==> config.mk <==
export PLATFORM = asap7
export DESIGN_NAME = stdout_uart_tx_flat
export DESIGN_NICKNAME = d
export VERILOG_FILES = /design/src/rtl/uart_pkg.sv /design/src/rtl/stdout_uart_tx_if.sv /design/src/rtl/stdout_uart_tx_sync_fifo.sv /design/src/rtl/stdout_uart_tx.sv /design/src/flat_wrapper.sv
export SDC_FILE = /design/constraint.sdc
export NUM_CORES = 1
export LEC_CHECK = 0
export BUFFER_PORTS_ARGS = -buffer_cell BUFx2_ASAP7_75t_R
export CORE_ASPECT_RATIO = 1.25
export CORE_MARGIN = 1.5
export CORE_UTILIZATION = 35
export CORNER = TC
export DETAILED_ROUTE_END_ITERATION = 8
export SLEW_MARGIN = 10
export SYNTH_ARGS = -nofsm -noshare
export SYNTH_HDL_FRONTEND = slang
export SYNTH_HIERARCHICAL = 1
export SYNTH_MINIMUM_KEEP_SIZE = 0
export SYNTH_SLANG_ARGS = --single-unit
==> constraint.sdc <==
# times in ps, capacitances in fF
create_clock -name clk -period 1235 [get_ports clk]
set_clock_uncertainty 5 [all_clocks]
set_input_delay 185.25 -clock clk [delete_from_list [all_inputs] [get_ports clk]]
set_output_delay 185.25 -clock clk [all_outputs]
set_load 0.5 [all_outputs]
==> src/rtl/uart_pkg.sv <==
// Shared UART definitions for the stdout transmitter and the stdin receiver.
// Holds the frame state type and the line-level constants.
package uart_pkg;

    typedef enum logic [2:0] {
        IDLE,
        START,
        DATA,
        PARITY,
        STOP
    } tx_state_t;

    localparam int         UART_DATA_BITS  = 8;
    localparam logic       UART_IDLE_LEVEL = 1'b1;

endpackage

==> src/rtl/stdout_uart_tx_if.sv <==
// CPU-to-UART stdout bundle: byte push request, back-pressure and line status.
// The master is the CPU pipeline, the slave is the transmitter.
interface stdout_uart_tx_if;
    import uart_pkg::*;

    logic                      stdout_write_enable;
    logic [UART_DATA_BITS-1:0] stdout_data;
    logic                      stall;
    logic                      txd;
    logic                      busy;

    modport master (
        output stdout_write_enable,
        output stdout_data,
        input  stall,
        input  txd,
        input  busy
    );

    modport slave (
        input  stdout_write_enable,
        input  stdout_data,
        output stall,
        output txd,
        output busy
    );

endinterface

==> src/rtl/stdout_uart_tx_sync_fifo.sv <==
// Single-clock FIFO with first-word fall-through read data.
// Pushes while full and pops while empty are dropped.
module sync_fifo #(
    parameter int WIDTH = 8,
    parameter int DEPTH = 16
) (
    input  logic                       clk,
    input  logic                       rst,
    input  logic                       push,
    input  logic                       pop,
    input  logic [WIDTH-1:0]           din,
    output logic [WIDTH-1:0]           dout,
    output logic                       full,
    output logic                       empty,
    output logic [$clog2(DEPTH):0]     count
);

    localparam int AW = $clog2(DEPTH);
    localparam logic [AW:0] FULL_CNT = (AW+1)'(DEPTH);

    logic [WIDTH-1:0] mem [DEPTH];
    logic [AW-1:0]    wr_ptr;
    logic [AW-1:0]    rd_ptr;
    logic [AW:0]      count_q;
    logic             do_push;
    logic             do_pop;

    assign full    = (count_q == FULL_CNT);
    assign empty   = (count_q == '0);
    assign count   = count_q;
    assign dout    = mem[rd_ptr];
    assign do_push = push && !full;
    assign do_pop  = pop && !empty;

    // Storage array; contents need no reset since count gates reads.
    always_ff @(posedge clk) begin
        if (do_push) begin
            mem[wr_ptr] <= din;
        end
    end

    // Pointers wrap naturally at the power-of-two depth; count tracks occupancy.
    always_ff @(posedge clk or posedge rst) begin
        if (rst) begin
            wr_ptr  <= '0;
            rd_ptr  <= '0;
            count_q <= '0;
        end else begin
            if (do_push) begin
                wr_ptr <= wr_ptr + 1'b1;
            end
            if (do_pop) begin
                rd_ptr <= rd_ptr + 1'b1;
            end
            if (do_push && !do_pop) begin
                count_q <= count_q + 1'b1;
            end else if (!do_push && do_pop) begin
                count_q <= count_q - 1'b1;
            end
        end
    end

endmodule

==> src/rtl/stdout_uart_tx.sv <==
// CPU stdout sink: buffers bytes in a FIFO and sends them as 8N1 UART frames.
// Define STDOUT_TX_PARITY_EN to insert an even parity bit (8E1 frames).
module stdout_uart_tx
    import uart_pkg::*;
#(
    parameter int CLK_PER_BIT = 868,
    parameter int FIFO_DEPTH  = 16
) (
    input  logic             clk,
    input  logic             rst,
    stdout_uart_tx_if.slave  bus
);

    localparam int CTR_W = $clog2(CLK_PER_BIT);
    localparam int CNT_W = $clog2(FIFO_DEPTH) + 1;
    localparam int BIT_W = $clog2(UART_DATA_BITS);
    localparam logic [CTR_W-1:0] CTR_LOAD = CTR_W'(CLK_PER_BIT - 1);
    localparam logic [BIT_W-1:0] LAST_BIT = BIT_W'(UART_DATA_BITS - 1);

    tx_state_t                 state_q, state_d;
    logic [CTR_W-1:0]          ctr_q, ctr_d;
    logic [BIT_W-1:0]          bit_q, bit_d;
    logic [UART_DATA_BITS-1:0] shift_q, shift_d;
    logic                      txd_q, txd_d;
`ifdef STDOUT_TX_PARITY_EN
    logic                      par_q, par_d;
`endif

    logic                      push;
    logic                      pop;
    logic [UART_DATA_BITS-1:0] fifo_dout;
    logic                      fifo_full;
    logic                      fifo_empty;
    logic [CNT_W-1:0]          fifo_count;
    logic                      bit_end;

    assign push      = bus.stdout_write_enable && !fifo_full;
    assign bit_end   = (ctr_q == '0);
    assign bus.stall = fifo_full;
    assign bus.txd   = txd_q;
    assign bus.busy  = (fifo_count != '0) || (state_q != IDLE);

    sync_fifo #(
        .WIDTH (UART_DATA_BITS),
        .DEPTH (FIFO_DEPTH)
    ) u_fifo (
        .clk   (clk),
        .rst   (rst),
        .push  (push),
        .pop   (pop),
        .din   (bus.stdout_data),
        .dout  (fifo_dout),
        .full  (fifo_full),
        .empty (fifo_empty),
        .count (fifo_count)
    );

    // Frame sequencer: next state, baud countdown, shifter and next line level.
    always_comb begin
        state_d = state_q;
        ctr_d   = ctr_q;
        bit_d   = bit_q;
        shift_d = shift_q;
        txd_d   = UART_IDLE_LEVEL;
        pop     = 1'b0;
`ifdef STDOUT_TX_PARITY_EN
        par_d   = par_q;
`endif
        unique case (state_q)
            IDLE: begin
                if (!fifo_empty) begin
                    pop     = 1'b1;
                    shift_d = fifo_dout;
                    ctr_d   = CTR_LOAD;
                    bit_d   = '0;
                    state_d = START;
`ifdef STDOUT_TX_PARITY_EN
                    par_d   = ^fifo_dout;
`endif
                end
            end
            START: begin
                txd_d = 1'b0;
                if (bit_end) begin
                    ctr_d   = CTR_LOAD;
                    state_d = DATA;
                end else begin
                    ctr_d = ctr_q - 1'b1;
                end
            end
            DATA: begin
                txd_d = shift_q[0];
                if (bit_end) begin
                    ctr_d   = CTR_LOAD;
                    shift_d = shift_q >> 1;
                    bit_d   = bit_q + 1'b1;
                    if (bit_q == LAST_BIT) begin
`ifdef STDOUT_TX_PARITY_EN
                        state_d = PARITY;
`else
                        state_d = STOP;
`endif
                    end
                end else begin
                    ctr_d = ctr_q - 1'b1;
                end
            end
`ifdef STDOUT_TX_PARITY_EN
            PARITY: begin
                txd_d = par_q;
                if (bit_end) begin
                    ctr_d   = CTR_LOAD;
                    state_d = STOP;
                end else begin
                    ctr_d = ctr_q - 1'b1;
                end
            end
`endif
            STOP: begin
                txd_d = 1'b1;
                if (bit_end) begin
                    if (!fifo_empty) begin
                        pop     = 1'b1;
                        shift_d = fifo_dout;
                        ctr_d   = CTR_LOAD;
                        bit_d   = '0;
                        state_d = START;
`ifdef STDOUT_TX_PARITY_EN
                        par_d   = ^fifo_dout;
`endif
                    end else begin
                        state_d = IDLE;
                    end
                end else begin
                    ctr_d = ctr_q - 1'b1;
                end
            end
            default: begin
                state_d = IDLE;
            end
        endcase
    end

    // Sequencer registers; txd is registered so the pin never glitches.
    always_ff @(posedge clk or posedge rst) begin
        if (rst) begin
            state_q <= IDLE;
            ctr_q   <= '0;
            bit_q   <= '0;
            shift_q <= '0;
            txd_q   <= UART_IDLE_LEVEL;
`ifdef STDOUT_TX_PARITY_EN
            par_q   <= 1'b0;
`endif
        end else begin
            state_q <= state_d;
            ctr_q   <= ctr_d;
            bit_q   <= bit_d;
            shift_q <= shift_d;
            txd_q   <= txd_d;
`ifdef STDOUT_TX_PARITY_EN
            par_q   <= par_d;
`endif
        end
    end

endmodule

==> src/flat_wrapper.sv <==
// flat-port wrapper written by rule: the top's interface ports become plain ports
module stdout_uart_tx_flat import uart_pkg::*;
#(
    parameter int CLK_PER_BIT = 868,
    parameter int FIFO_DEPTH  = 16
)
  (clk, rst, bus_stdout_write_enable, bus_stdout_data, bus_stall, bus_txd, bus_busy);
  stdout_uart_tx_if bus_i ();
  input  logic clk;
  input  logic rst;
  input wire logic [$bits(bus_i.stdout_write_enable)-1:0] bus_stdout_write_enable;
  input wire logic [$bits(bus_i.stdout_data)-1:0] bus_stdout_data;
  output wire logic [$bits(bus_i.stall)-1:0] bus_stall;
  output wire logic [$bits(bus_i.txd)-1:0] bus_txd;
  output wire logic [$bits(bus_i.busy)-1:0] bus_busy;
  assign bus_i.stdout_write_enable = bus_stdout_write_enable;
  assign bus_i.stdout_data = bus_stdout_data;
  assign bus_stall = bus_i.stall;
  assign bus_txd = bus_i.txd;
  assign bus_busy = bus_i.busy;
  stdout_uart_tx #(.CLK_PER_BIT(CLK_PER_BIT), .FIFO_DEPTH(FIFO_DEPTH)) u_core (.clk(clk), .rst(rst), .bus(bus_i));
endmodule
==> results by group, run 1 <==
Worst setup path
  – Critical path cell sequence: INVx1 > OR3x1 > AOI21x1 > INVx1 > OA21x2 > MAJx2 > FAx1 > INVx1 > OR4x1 > NAND2x1 > OR3x1 > XNOR2x2
  – Critical Path RT: about 1300 ps
  – CP Max Fanout: 17
  – Worst EP arrival: 632 ps
  – Startpoint Class: flip-flop
  – FF-to-FF path depth: 12
  – WS Path Type: flip-flop to flip-flop
  – Critical path's slowest cell: DFFASRHQNx1
  – Setup crit end kind: flip-flop
  – Worst path most repeated cell: INVx1
  – CP max stage delay: 113 ps

GRT
  – First-pass GRT wire length: roughly 3600 um
  – GRT Total Usage: 0.0587
  – Vias in the first global route: between 6,000 and 7,000
  – Pin count of the biggest net entering global routing: 84
  – Remaining global-route overflow: 0

Synth
  – Dominant cells by area after synthesis: DFFHQNx1 (30%), DFFASRHQNx1 (12%), AO21x1 (9.2%), NOR2x1 (8.2%), OA211x2 (6.7%)
  – Synth cell types: 40
  – Sequential share of the synthesized area: 0.414
  – Cells after synthesis: between 900 and 1,000
  – Yosys Warn Count: 34
  – Post-synth ARST share: 0.229
  – Top cell type's share of synthesized area: 0.298
  – Leading area contributor after synthesis: DFFHQNx1
  – Post-synth top flop: DFFHQNx1
  – Syn avg cell area: between 0.1 and 0.15 um2
  – Post-synthesis sequential element count: about 170
  – Mapped Area: 125 um2

Floorplanning
  – Die width: about 20 um
  – Starting density of the core: 0.357
  – Cell Rows: 77
  – Top Ports: 14
  – Height of the die: around 24 um
  – CORE AREA: about 350 um2
  – Die Footprint: between 400 and 500 um2

Place
  – RD Place Congestion: 0.535
  – Dpl hpwl: approximately 1500 um
  – Placed insts: around 1,100
  – Placed inst area: ~120 um2
  – Worst slack, placed: slightly below 700 ps
  – Port bufs: 13

Clock tree
  – Clock Tree Buf Depth: 2
  – Max H-tree Level: 4
  – Clock transition at the registers of the reported paths: about 17 ps
  – Hold Buf Count CTS: 0
  – Post_cts resized: 0
  – CTS buffer count: 17
  – Post-CTS Setup Bufs: 0
  – CTS tree: done
  – CTS Sinks: ~170
  – CTS Root Buffer Type: BUFx4
  – Worst skew pair latency: a little under 90 ps

Finish
  – Final net count: between 900 and 1,000
  – Area growth syn-to-layout: 3.86%
  – Share of layout cells above drive strength 1: 0.199
  – Finished Cell Area: between 100 and 150 um2
  – Post-Layout Cell Count: 1,113
  – Multi-input gate area: between 60 and 70 um2
  – # diodes: 0
  – Core Util, Final: 0.371
  – Reg area: just over 50 um2
  – Fillcell total: about 1,700

Route
  – DR WL M3: about 1200 um
  – Via count: approximately 7,700
  – DRC Markers: 0
  – Routed WL: between 2000 and 2500 um
  – 1st-pass router iterations: 4
  – M4 wire len: about 110 um
  – Wl on M2: around 1000 um
  – Antenna-violating nets left: 0
  – Drt wl/cell: around 2 um
  – Initial DRC count: around 180
  – DR vias/cell: between 6 and 7

Timing
  – Final hold vios: 0
  – Setup ws final: between 600 and 700 ps
  – Slew headroom: 0.168
  – Pins Over Slew Limit: 0
  – RSZ-0062 raised after global routing: false
  – Hold Slack: 52.7 ps
  – Finish-stage setup viols: 0
  – Worst Tran Pin Value: between 200 and 300 ps
  – Fmax: between 1.5 and 2 GHz
  – Fin crit share: 0.453
  – Final setup TNS: 0 ps
  – Fin crit period: between 500 and 600 ps

Power
  – Worst vdd ir: 1190 uV
  – Lkg Pwr: ~100 nW
  – Power per standard cell area: 5310 mW/mm2
  – Overall power: roughly 0.69 mW

Hold path
  – HP Class: flip-flop to flip-flop
  – Hold path cells: 1

Status
  – Status: completed

Flow run
  – Max-Cap Viols: 0
cell type report:
type / instances / area share
Sequential cell: 166 / 0.398
Tie cell: 38 / 0.0128
Clock buffer: 24 / 0.0344
Inverter: 109 / 0.0367
Tap cell: 154 / 0.0346
Clock inverter: 8 / 0.00730
Multi-Input combinational cell: 597 / 0.465
Timing Repair Buffer: 17 / 0.0109
worst max-delay path, delay by kind of cell, from the launching register on:
kind	cells	cell delay (ps)
buf+inv	3	128
fa+ha+maj	2	67
flops	1	113
compound gates	2	79
simple gates	4	121
xor+xnor	1	34
state kept, by name, summed over array words and instances (netlist names):
register / count
u_core/bit_q: 3
u_core/bus.txd: 1
u_core/u_fifo/count: 5
u_core/shift_q: 8
u_core/u_fifo/wr_ptr: 4
u_core/state_q: 3
u_core/ctr_q: 10
u_core/u_fifo/mem: 128
u_core/u_fifo/rd_ptr: 4
placed cells by master, fill, tap and decap left out, drive strengths merged, types with 32 or more instances in the layout:
master and n:
BUF 41, DFFASRHQN 38, INV 116, NAND2 81, AND3 32, NOR2 117, OA211 72, DFFHQN 128
AO21 136, TIEHI 38
power breakdown:
part	switching [mW]	internal, mW
Combinational	0.0895	0.125
Sequential	0.0578	0.278
Clock	0.0629	0.0767
routing by layer:
metal	vias up	part of all wire	track usage
M7	-	0	0
M6	0	0	0
M5	0	0.0074	0.00972
M4	14	0.046	0.0167
M3	217	0.51	0.120
M2	4316	0.44	0.139
M1	3166	-	-
path summary, 6_finish.rpt:
kind | end | slack [ps] | from
setup / recovery | u_core/u_fifo/count[3] | 676 | u_core/state_q[1]
hold / removal | u_core/shift_q[5] | 53 | u_core/shift_q[5]
setup reg to reg | u_core/u_fifo/count[3] | 676 | u_core/state_q[1]
hold reg to reg | u_core/shift_q[5] | 53 | u_core/shift_q[5]
max in group asynchronous | u_core/bus.txd | 1045 | rst
min in group asynchronous | u_core/u_fifo/count[3] | 122 | rst
synth_stat cells (5+ instances only):
cell / number
AND2x2: 12
AND3x1: 30
AND4x1: 21
AND5x2: 5
AO21x1: 132
AO31x2: 6
AOI21x1: 12
BUFx2: 41
BUFx3: 17
BUFx4f: 7
BUFx6f: 19
DFFASRHQNx1: 38
DFFHQNx1: 128
INVx1: 109
NAND2x1: 81
NOR2x1: 117
OA211x2: 72
OA21x2: 17
OA33x2: 8
OAI21x1: 7
OR3x1: 19
OR4x1: 21
XNOR2x2: 6
cell families after synthesis:
logic type / after synthesis / share of synthesized area
adder cells (fa/ha/maj): 3 / 0.00373
other: 2 / 0.000700
XOR/XNOR: 9 / 0.0115
AND/OR/NAND/NOR: 318 / 0.242
buffers and inverters: 193 / 0.103
flip-flops: 166 / 0.414
AO/OA/AOI/OAI: 267 / 0.226
(Power assumes the default switching activity.)
==> inputs of run 2 (changes only) <==
==> constraint.sdc (replaced) <==
# times in ps, capacitances in fF
create_clock -name clk -period 550 [get_ports clk]
set_clock_uncertainty 5 [all_clocks]
set_input_delay 82.5 -clock clk [delete_from_list [all_inputs] [get_ports clk]]
set_output_delay 82.5 -clock clk [all_outputs]
set_load 0.5 [all_outputs]
==> run 2 against run 1 <==
Against the previous run:
- maximum frequency up 9.3%
- sequential power is 120% higher
- sequential cell count unchanged
- first-iteration DRC count is 24% higher
- largest power group unchanged
==> results by group, run 2 (synthesized netlist as in run 1, its figures left out) <==
Status
  – Status: completed

Floorplanning
  – Height of the die: 24.1 um (unchanged)
  – Top Ports: 14 (unchanged)
  – Cell Rows: 77 (unchanged)
  – Starting density of the core: 0.357 (unchanged)
  – Die width: 19.9 um (unchanged)
  – CORE AREA: 350 um2 (unchanged)
  – Die Footprint: 480 um2 (unchanged)

Timing
  – Finish-stage setup viols: 0 (unchanged)
  – RSZ-0062 raised after global routing: false
  – Worst Tran Pin Value: 152 ps (-115 ps)
  – Pins Over Slew Limit: 0 (unchanged)
  – Fin crit period: 511 ps (-47.8 ps)
  – Fin crit share: 0.930 (+0.477)
  – Fmax: 1.96 GHz (+9.3%)
  – Final setup TNS: 0 ps (unchanged)
  – Slew headroom: 0.526 (+0.359)
  – Final hold vios: 0 (unchanged)

Route
  – DR vias/cell: 6.94 (+0.21%)
  – 1st-pass router iterations: 4 (unchanged)
  – Routed WL: 2290 um (unchanged)
  – DRC Markers: 0 (unchanged)
  – Drt wl/cell: 2.04 um (-0.71%)
  – Antenna-violating nets left: 0 (unchanged)
  – Via count: 7,785 (+0.93%)
  – Initial DRC count: 220 (+24%)

Worst setup path
  – CP Max Fanout: 10 (-7)
  – Critical Path RT: 627 ps (-681 ps)
  – WS Path Type: flip-flop to flip-flop
  – Worst EP arrival: 588 ps (-44 ps)
  – Critical R2R Launch: u_core/u_fifo/count[2]
  – Reg2reg end: u_core/u_fifo/count[3]
  – R2R setup slack: 39 ps (-637 ps)
  – CP max stage delay: 76 ps (-37 ps)
  – Setup crit end kind: flip-flop
  – Critical path cell sequence: AND4x1 > AND2x2 > OR3x1 > AOI21x1 > INVx1 > OA21x2 > MAJx2 > FAx1 > INVx1 > OR4x1 > NAND2x1 > OR3x1 > XNOR2x2
  – Critical path's slowest cell: DFFASRHQNx1
  – FF-to-FF path depth: 13 (+1)
  – Startpoint Class: flip-flop
  – CP startpoint: u_core/u_fifo/count[2]

Finish
  – Area growth syn-to-layout: 5.62%
  – Commonest non-fill, non-tap cells in the layout: AO21x1 (132), DFFHQNx1 (128), NOR2x1 (117)
  – Commonest non-fill, non-tap cell in the layout: AO21x1
  – Biggest regs: u_core/u_fifo/mem: 128 flops, u_core/ctr_q: 10 flops, u_core/shift_q: 8 flops
  – Final net count: 966 (+0.84%)
  – # diodes: 0 (unchanged)
  – Biggest register: u_core/u_fifo/mem
  – Max FFs per register: 128 (unchanged)
  – Share of layout cells above drive strength 1: 0.206 (+0.00663)

Power
  – Power per standard cell area: 12,100 mW/mm2 (+130%)
  – Overall power: 1.60 mW (+130%)
  – Lkg Pwr: 104 nW (+3.3%)
  – Worst vdd ir: 2700 uV (+130%)

GRT
  – Vias in the first global route: 6,982 (+0.32%)
  – First-pass GRT wire length: 3610 um (-0.39%)
  – Remaining global-route overflow: 0 (unchanged)
  – Pin count of the biggest net entering global routing: 83 (-1.2%)
  – GRT Total Usage: 0.0586 (-0.0000973)

Place
  – Dpl hpwl: 1490 um (+1.3%)
  – RD Place Congestion: 0.533 (-0.39%)
  – Port bufs: 13 (unchanged)

Clock tree
  – Post-CTS Setup Bufs: 0 (unchanged)
  – CTS Root Buffer Type: BUFx4
  – Clock transition at the registers of the reported paths: 17 ps (about the same)
  – CTS Sinks: 166 (unchanged)
  – Clock Tree Buf Depth: 2 (unchanged)
  – Hold Buf Count CTS: 0 (unchanged)
  – CTS buffer count: 17 (unchanged)
  – Post_cts resized: 0 (unchanged)
  – CTS tree: done
  – Max H-tree Level: 4 (unchanged)
  – Worst skew pair latency: 90 ps (+3 ps)

Hold path
  – HP Class: input pin to async pin

Flow run
  – Max-Cap Viols: 0 (unchanged)
[run 2: changes by cell type in the layout (fill, tap and decap cells not counted), moves of 2 or more]
| cell | change |
|---|---|
| BUFx2 | -2 |
| BUFx24 | +2 |
| BUFx3 | +7 |
| BUFx6f | +2 |
| CKINVDCx8 | +2 |
| INVx3 | -3 |
| INVx5 | -2 |
| INVx6 | +3 |
[run 2: critical path: cells and delay by family, from the launching register on]
kind	cells	cell delay, ps
and+or+nand+nor	6	195
AOI/OAI and AO/OA	2	77
DFF	1	76
adders and majority gates	2	66
buffers and inverters	2	51
xor gates and xnor gates	1	34
[run 2: report_power, final]
part           switching, mW  internal [mW]  total [mW]
Clock                  0.153          0.206       0.360
Sequential             0.126          0.624       0.751
Combinational          0.207          0.282       0.488
[run 2: metal layers]
layer,GRT usage,routed length [um],vias up
M1,-,-,3182
M3,0.119,1150,260
M4,0.0155,121,18
M6,0,0,0
M5,0.0122,25,0
M7,0,0,-
M2,0.138,987,4325
[run 2: area by class of cell]
cell class,count,area (um2)
Fill cell,1654,218
Sequential cell,166,51.7
Tap cell,154,4.49
Clock inverter,9,1.84
Timing Repair Buffer,25,2.11
Multi-Input combinational cell,597,60.4
Clock buffer,23,5.07
Inverter,109,4.77
Tie cell,38,1.66
[run 2: metrics by stage]
step,hold WS (ps),util,setup WS [ps],cells,cell area (um2)
finish,17.3,0.377,38.7,1121,132
CTS,18.4,0.377,41.6,1121,132
floorplan,50.3,-,71.7,994,127
detailed placement,53.7,0.357,42.1,1089,125
global placement,53.4,0.357,47.6,1089,125
global route,14.0,0.377,19.5,1121,132
[run 2: worst max-delay path by stage]
stage / to
finish: u_core/u_fifo/count[3]
global route: u_core/u_fifo/count[3]
CTS: u_core/u_fifo/count[3]
detailed placement: u_core/u_fifo/count[3]
global placement: u_core/u_fifo/count[3]
floorplan: u_core/u_fifo/count[3]
==> inputs of run 3 (changes only) <==
--- a/config.mk
+++ b/config.mk
@@ -6,8 +6,9 @@
 export NUM_CORES = 1
 export LEC_CHECK = 0
 export BUFFER_PORTS_ARGS = -buffer_cell BUFx2_ASAP7_75t_R
+export CAP_MARGIN = 20
 export CORE_ASPECT_RATIO = 1.25
-export CORE_MARGIN = 1.5
+export CORE_MARGIN = 2.5
 export CORE_UTILIZATION = 35
 export CORNER = TC
 export DETAILED_ROUTE_END_ITERATION = 8
==> run 3 against run 2 <==
Against the previous run:
- via count is 2.1% higher
- final area down 1.2%
- sequential cell count unchanged
- routed wire length up 0.57%
- global-route usage decreased by 0.97 points
- setup slack worse by 1.4 ps
- maximum frequency down 0.27%
- final cell count about the same
- non-clock buffer count did not move
- count of clock-buffer cells in the layout is the same
- critical endpoint unchanged
- largest cell class unchanged
- highest routed layer unchanged
==> results by group, run 3 (synthesized netlist as in run 1, its figures left out) <==
Finish
  – Reg area: 51.7 um2 (unchanged)
  – Biggest register: u_core/u_fifo/mem
  – Biggest regs: u_core/u_fifo/mem: 128 flops, u_core/ctr_q: 10 flops, u_core/shift_q: 8 flops
  – Finished Cell Area: 130 um2 (-1.2%)
  – Fillcell total: 1,661 (+0.42%)
  – Share of layout cells above drive strength 1: 0.205 (-0.000822)
  – Area growth syn-to-layout: 4.34%
  – # diodes: 0 (unchanged)
  – Commonest non-fill, non-tap cells in the layout: AO21x1 (132), DFFHQNx1 (128), NOR2x1 (117)
  – Max FFs per register: 128 (unchanged)
  – Multi-input gate area: 60.4 um2 (unchanged)
  – Commonest non-fill, non-tap cell in the layout: AO21x1
  – Final net count: 966 (unchanged)

Hold path
  – HP Class: input pin to async pin

Floorplanning
  – CORE AREA: 350 um2 (unchanged)
  – Cell Rows: 77 (unchanged)
  – Height of the die: 26.1 um (+8.3%)
  – Starting density of the core: 0.357 (unchanged)
  – Die Footprint: 572 um2 (+19%)
  – Die width: 21.9 um (+10%)
  – Top Ports: 14 (unchanged)

Timing
  – Pins Over Slew Limit: 0 (unchanged)
  – Final setup TNS: 0 ps (unchanged)
  – Final hold vios: 0 (unchanged)
  – RSZ-0062 raised after global routing: false
  – Slew headroom: 0.340 (-0.186)
  – Finish-stage setup viols: 0 (unchanged)
  – Fin crit period: 513 ps (+1.41 ps)
  – Fmax: 1.95 GHz (-0.27%)
  – Worst Tran Pin Value: 211 ps (+59.5 ps)
  – Fin crit share: 0.932 (+0.00256)
  – Hold Slack: 19.6 ps (+2.32 ps)

Place
  – Dpl hpwl: 1530 um (+2.3%)
  – Placed inst area: 125 um2 (about the same)
  – Port bufs: 13 (unchanged)
  – RD Place Congestion: 0.522 (-2.1%)

Power
  – Lkg Pwr: 102 nW (-1.8%)
  – Power per standard cell area: 11,900 mW/mm2 (-1.7%)
  – Worst vdd ir: 2800 uV (+3.5%)

Worst setup path
  – Startpoint Class: flip-flop
  – Reg2reg end: u_core/u_fifo/count[3]
  – Critical R2R Launch: u_core/u_fifo/count[2]
  – WS Path Type: flip-flop to flip-flop
  – CP startpoint: u_core/u_fifo/count[2]
  – R2R setup slack: 37 ps (about the same)
  – Worst EP arrival: 588 ps (about the same)
  – Critical Path RT: 626 ps (about the same)
  – FF-to-FF path depth: 13 (unchanged)
  – CP Max Fanout: 10 (unchanged)
  – Setup crit end kind: flip-flop
  – Worst Setup EP: u_core/u_fifo/count[3]

Route
  – DR vias/cell: 7.10 (+2.2%)
  – Drt wl/cell: 2.05 um (+0.66%)
  – Routed WL: 2300 um (+0.57%)
  – Initial DRC count: 154 (-30%)
  – 1st-pass router iterations: 4 (unchanged)
  – Via count: 7,950 (+2.1%)
  – Antenna-violating nets left: 0 (unchanged)
  – DRC Markers: 0 (unchanged)

Clock tree
  – CTS Sinks: 166 (unchanged)
  – CTS buffer count: 17 (unchanged)
  – Hold Buf Count CTS: 0 (unchanged)
  – CTS tree: done
  – Worst skew pair latency: 88 ps (-2 ps)
  – CTS Root Buffer Type: BUFx4
  – Post_cts resized: 0 (unchanged)
  – Clock transition at the registers of the reported paths: 15 ps (about the same)
  – Max H-tree Level: 4 (unchanged)
  – Post-CTS Setup Bufs: 0 (unchanged)
  – Clock Tree Buf Depth: 2 (unchanged)

GRT
  – Vias in the first global route: 6,971 (-0.16%)
  – First-pass GRT wire length: 3630 um (+0.55%)
  – GRT Total Usage: 0.0489 (-0.00975)
  – Pin count of the biggest net entering global routing: 70 (-16%)
  – Remaining global-route overflow: 0 (unchanged)

Status
  – Status: completed

Flow run
  – Max-Cap Viols: 0 (unchanged)
## run 3: routing by layer
| layer | up-vias | wire, um | track usage |
|---|---|---|---|
| M1 | 3181 | - | - |
| M2 | 4438 | 1020 | 0.116 |
| M3 | 312 | 1130 | 0.0972 |
| M4 | 19 | 122 | 0.0125 |
| M5 | 0 | 27 | 0.0115 |
| M6 | 0 | 0 | 0 |
| M7 | - | 0 | 0 |
## run 3: through the flow
step                      cells  total power [mW]  setup WS [ps]  utilization
after floorplan             994              1.23           71.7            -
after global placement     1089              1.25           47.1        0.357
after detailed placement   1089              1.25           42.9        0.357
after CTS                  1120              1.56           41.1        0.373
after global routing       1120              1.61           18.9        0.373
final                      1120              1.55           37.3        0.373
## run 3: area by class of cell
type                    instances  share of cell area
multi-input cells             597               0.463
repair buffers                 25              0.0158
inverters                     109              0.0365
flip-flops and latches        166               0.396
tie cells                      38              0.0127
clock inverters                 8             0.00715
clock buffers                  23              0.0340
well taps                     154              0.0344
## run 3: worst min path at each step
stage                                         to  cells after the start              start  slack (ps)
after global placement         u_core/shift_q[0]                      1  u_core/shift_q[0]          53
after global routing      u_core/u_fifo/count[3]                      2                rst          17
after floorplan                u_core/shift_q[4]                      1  u_core/shift_q[4]          50
final                     u_core/u_fifo/count[3]                      2                rst          20
after CTS                 u_core/u_fifo/count[3]                      2                rst          17
after detailed placement       u_core/shift_q[1]                      1  u_core/shift_q[1]          53
## run 3: worst max-delay path, stage by stage, from the launching register on
cell	delay (ps)
DFFASRHQNx1	76
AND4x1	50
AND2x2	40
OR3x1	34
AOI21x1	35
INVx1	32
OA21x2	42
MAJx2	34
FAx1	31
INVx1	19
OR4x1	42
NAND2x1	13
OR3x1	19
XNOR2x2	34
## run 3: power breakdown
| part | leakage, nW | switching [mW] | total, mW | internal [mW] |
|---|---|---|---|---|
| sequential | 36.2 | 0.125 | 0.751 | 0.625 |
| clock | 7.39 | 0.140 | 0.312 | 0.172 |
| combinational | 58.3 | 0.208 | 0.490 | 0.282 |
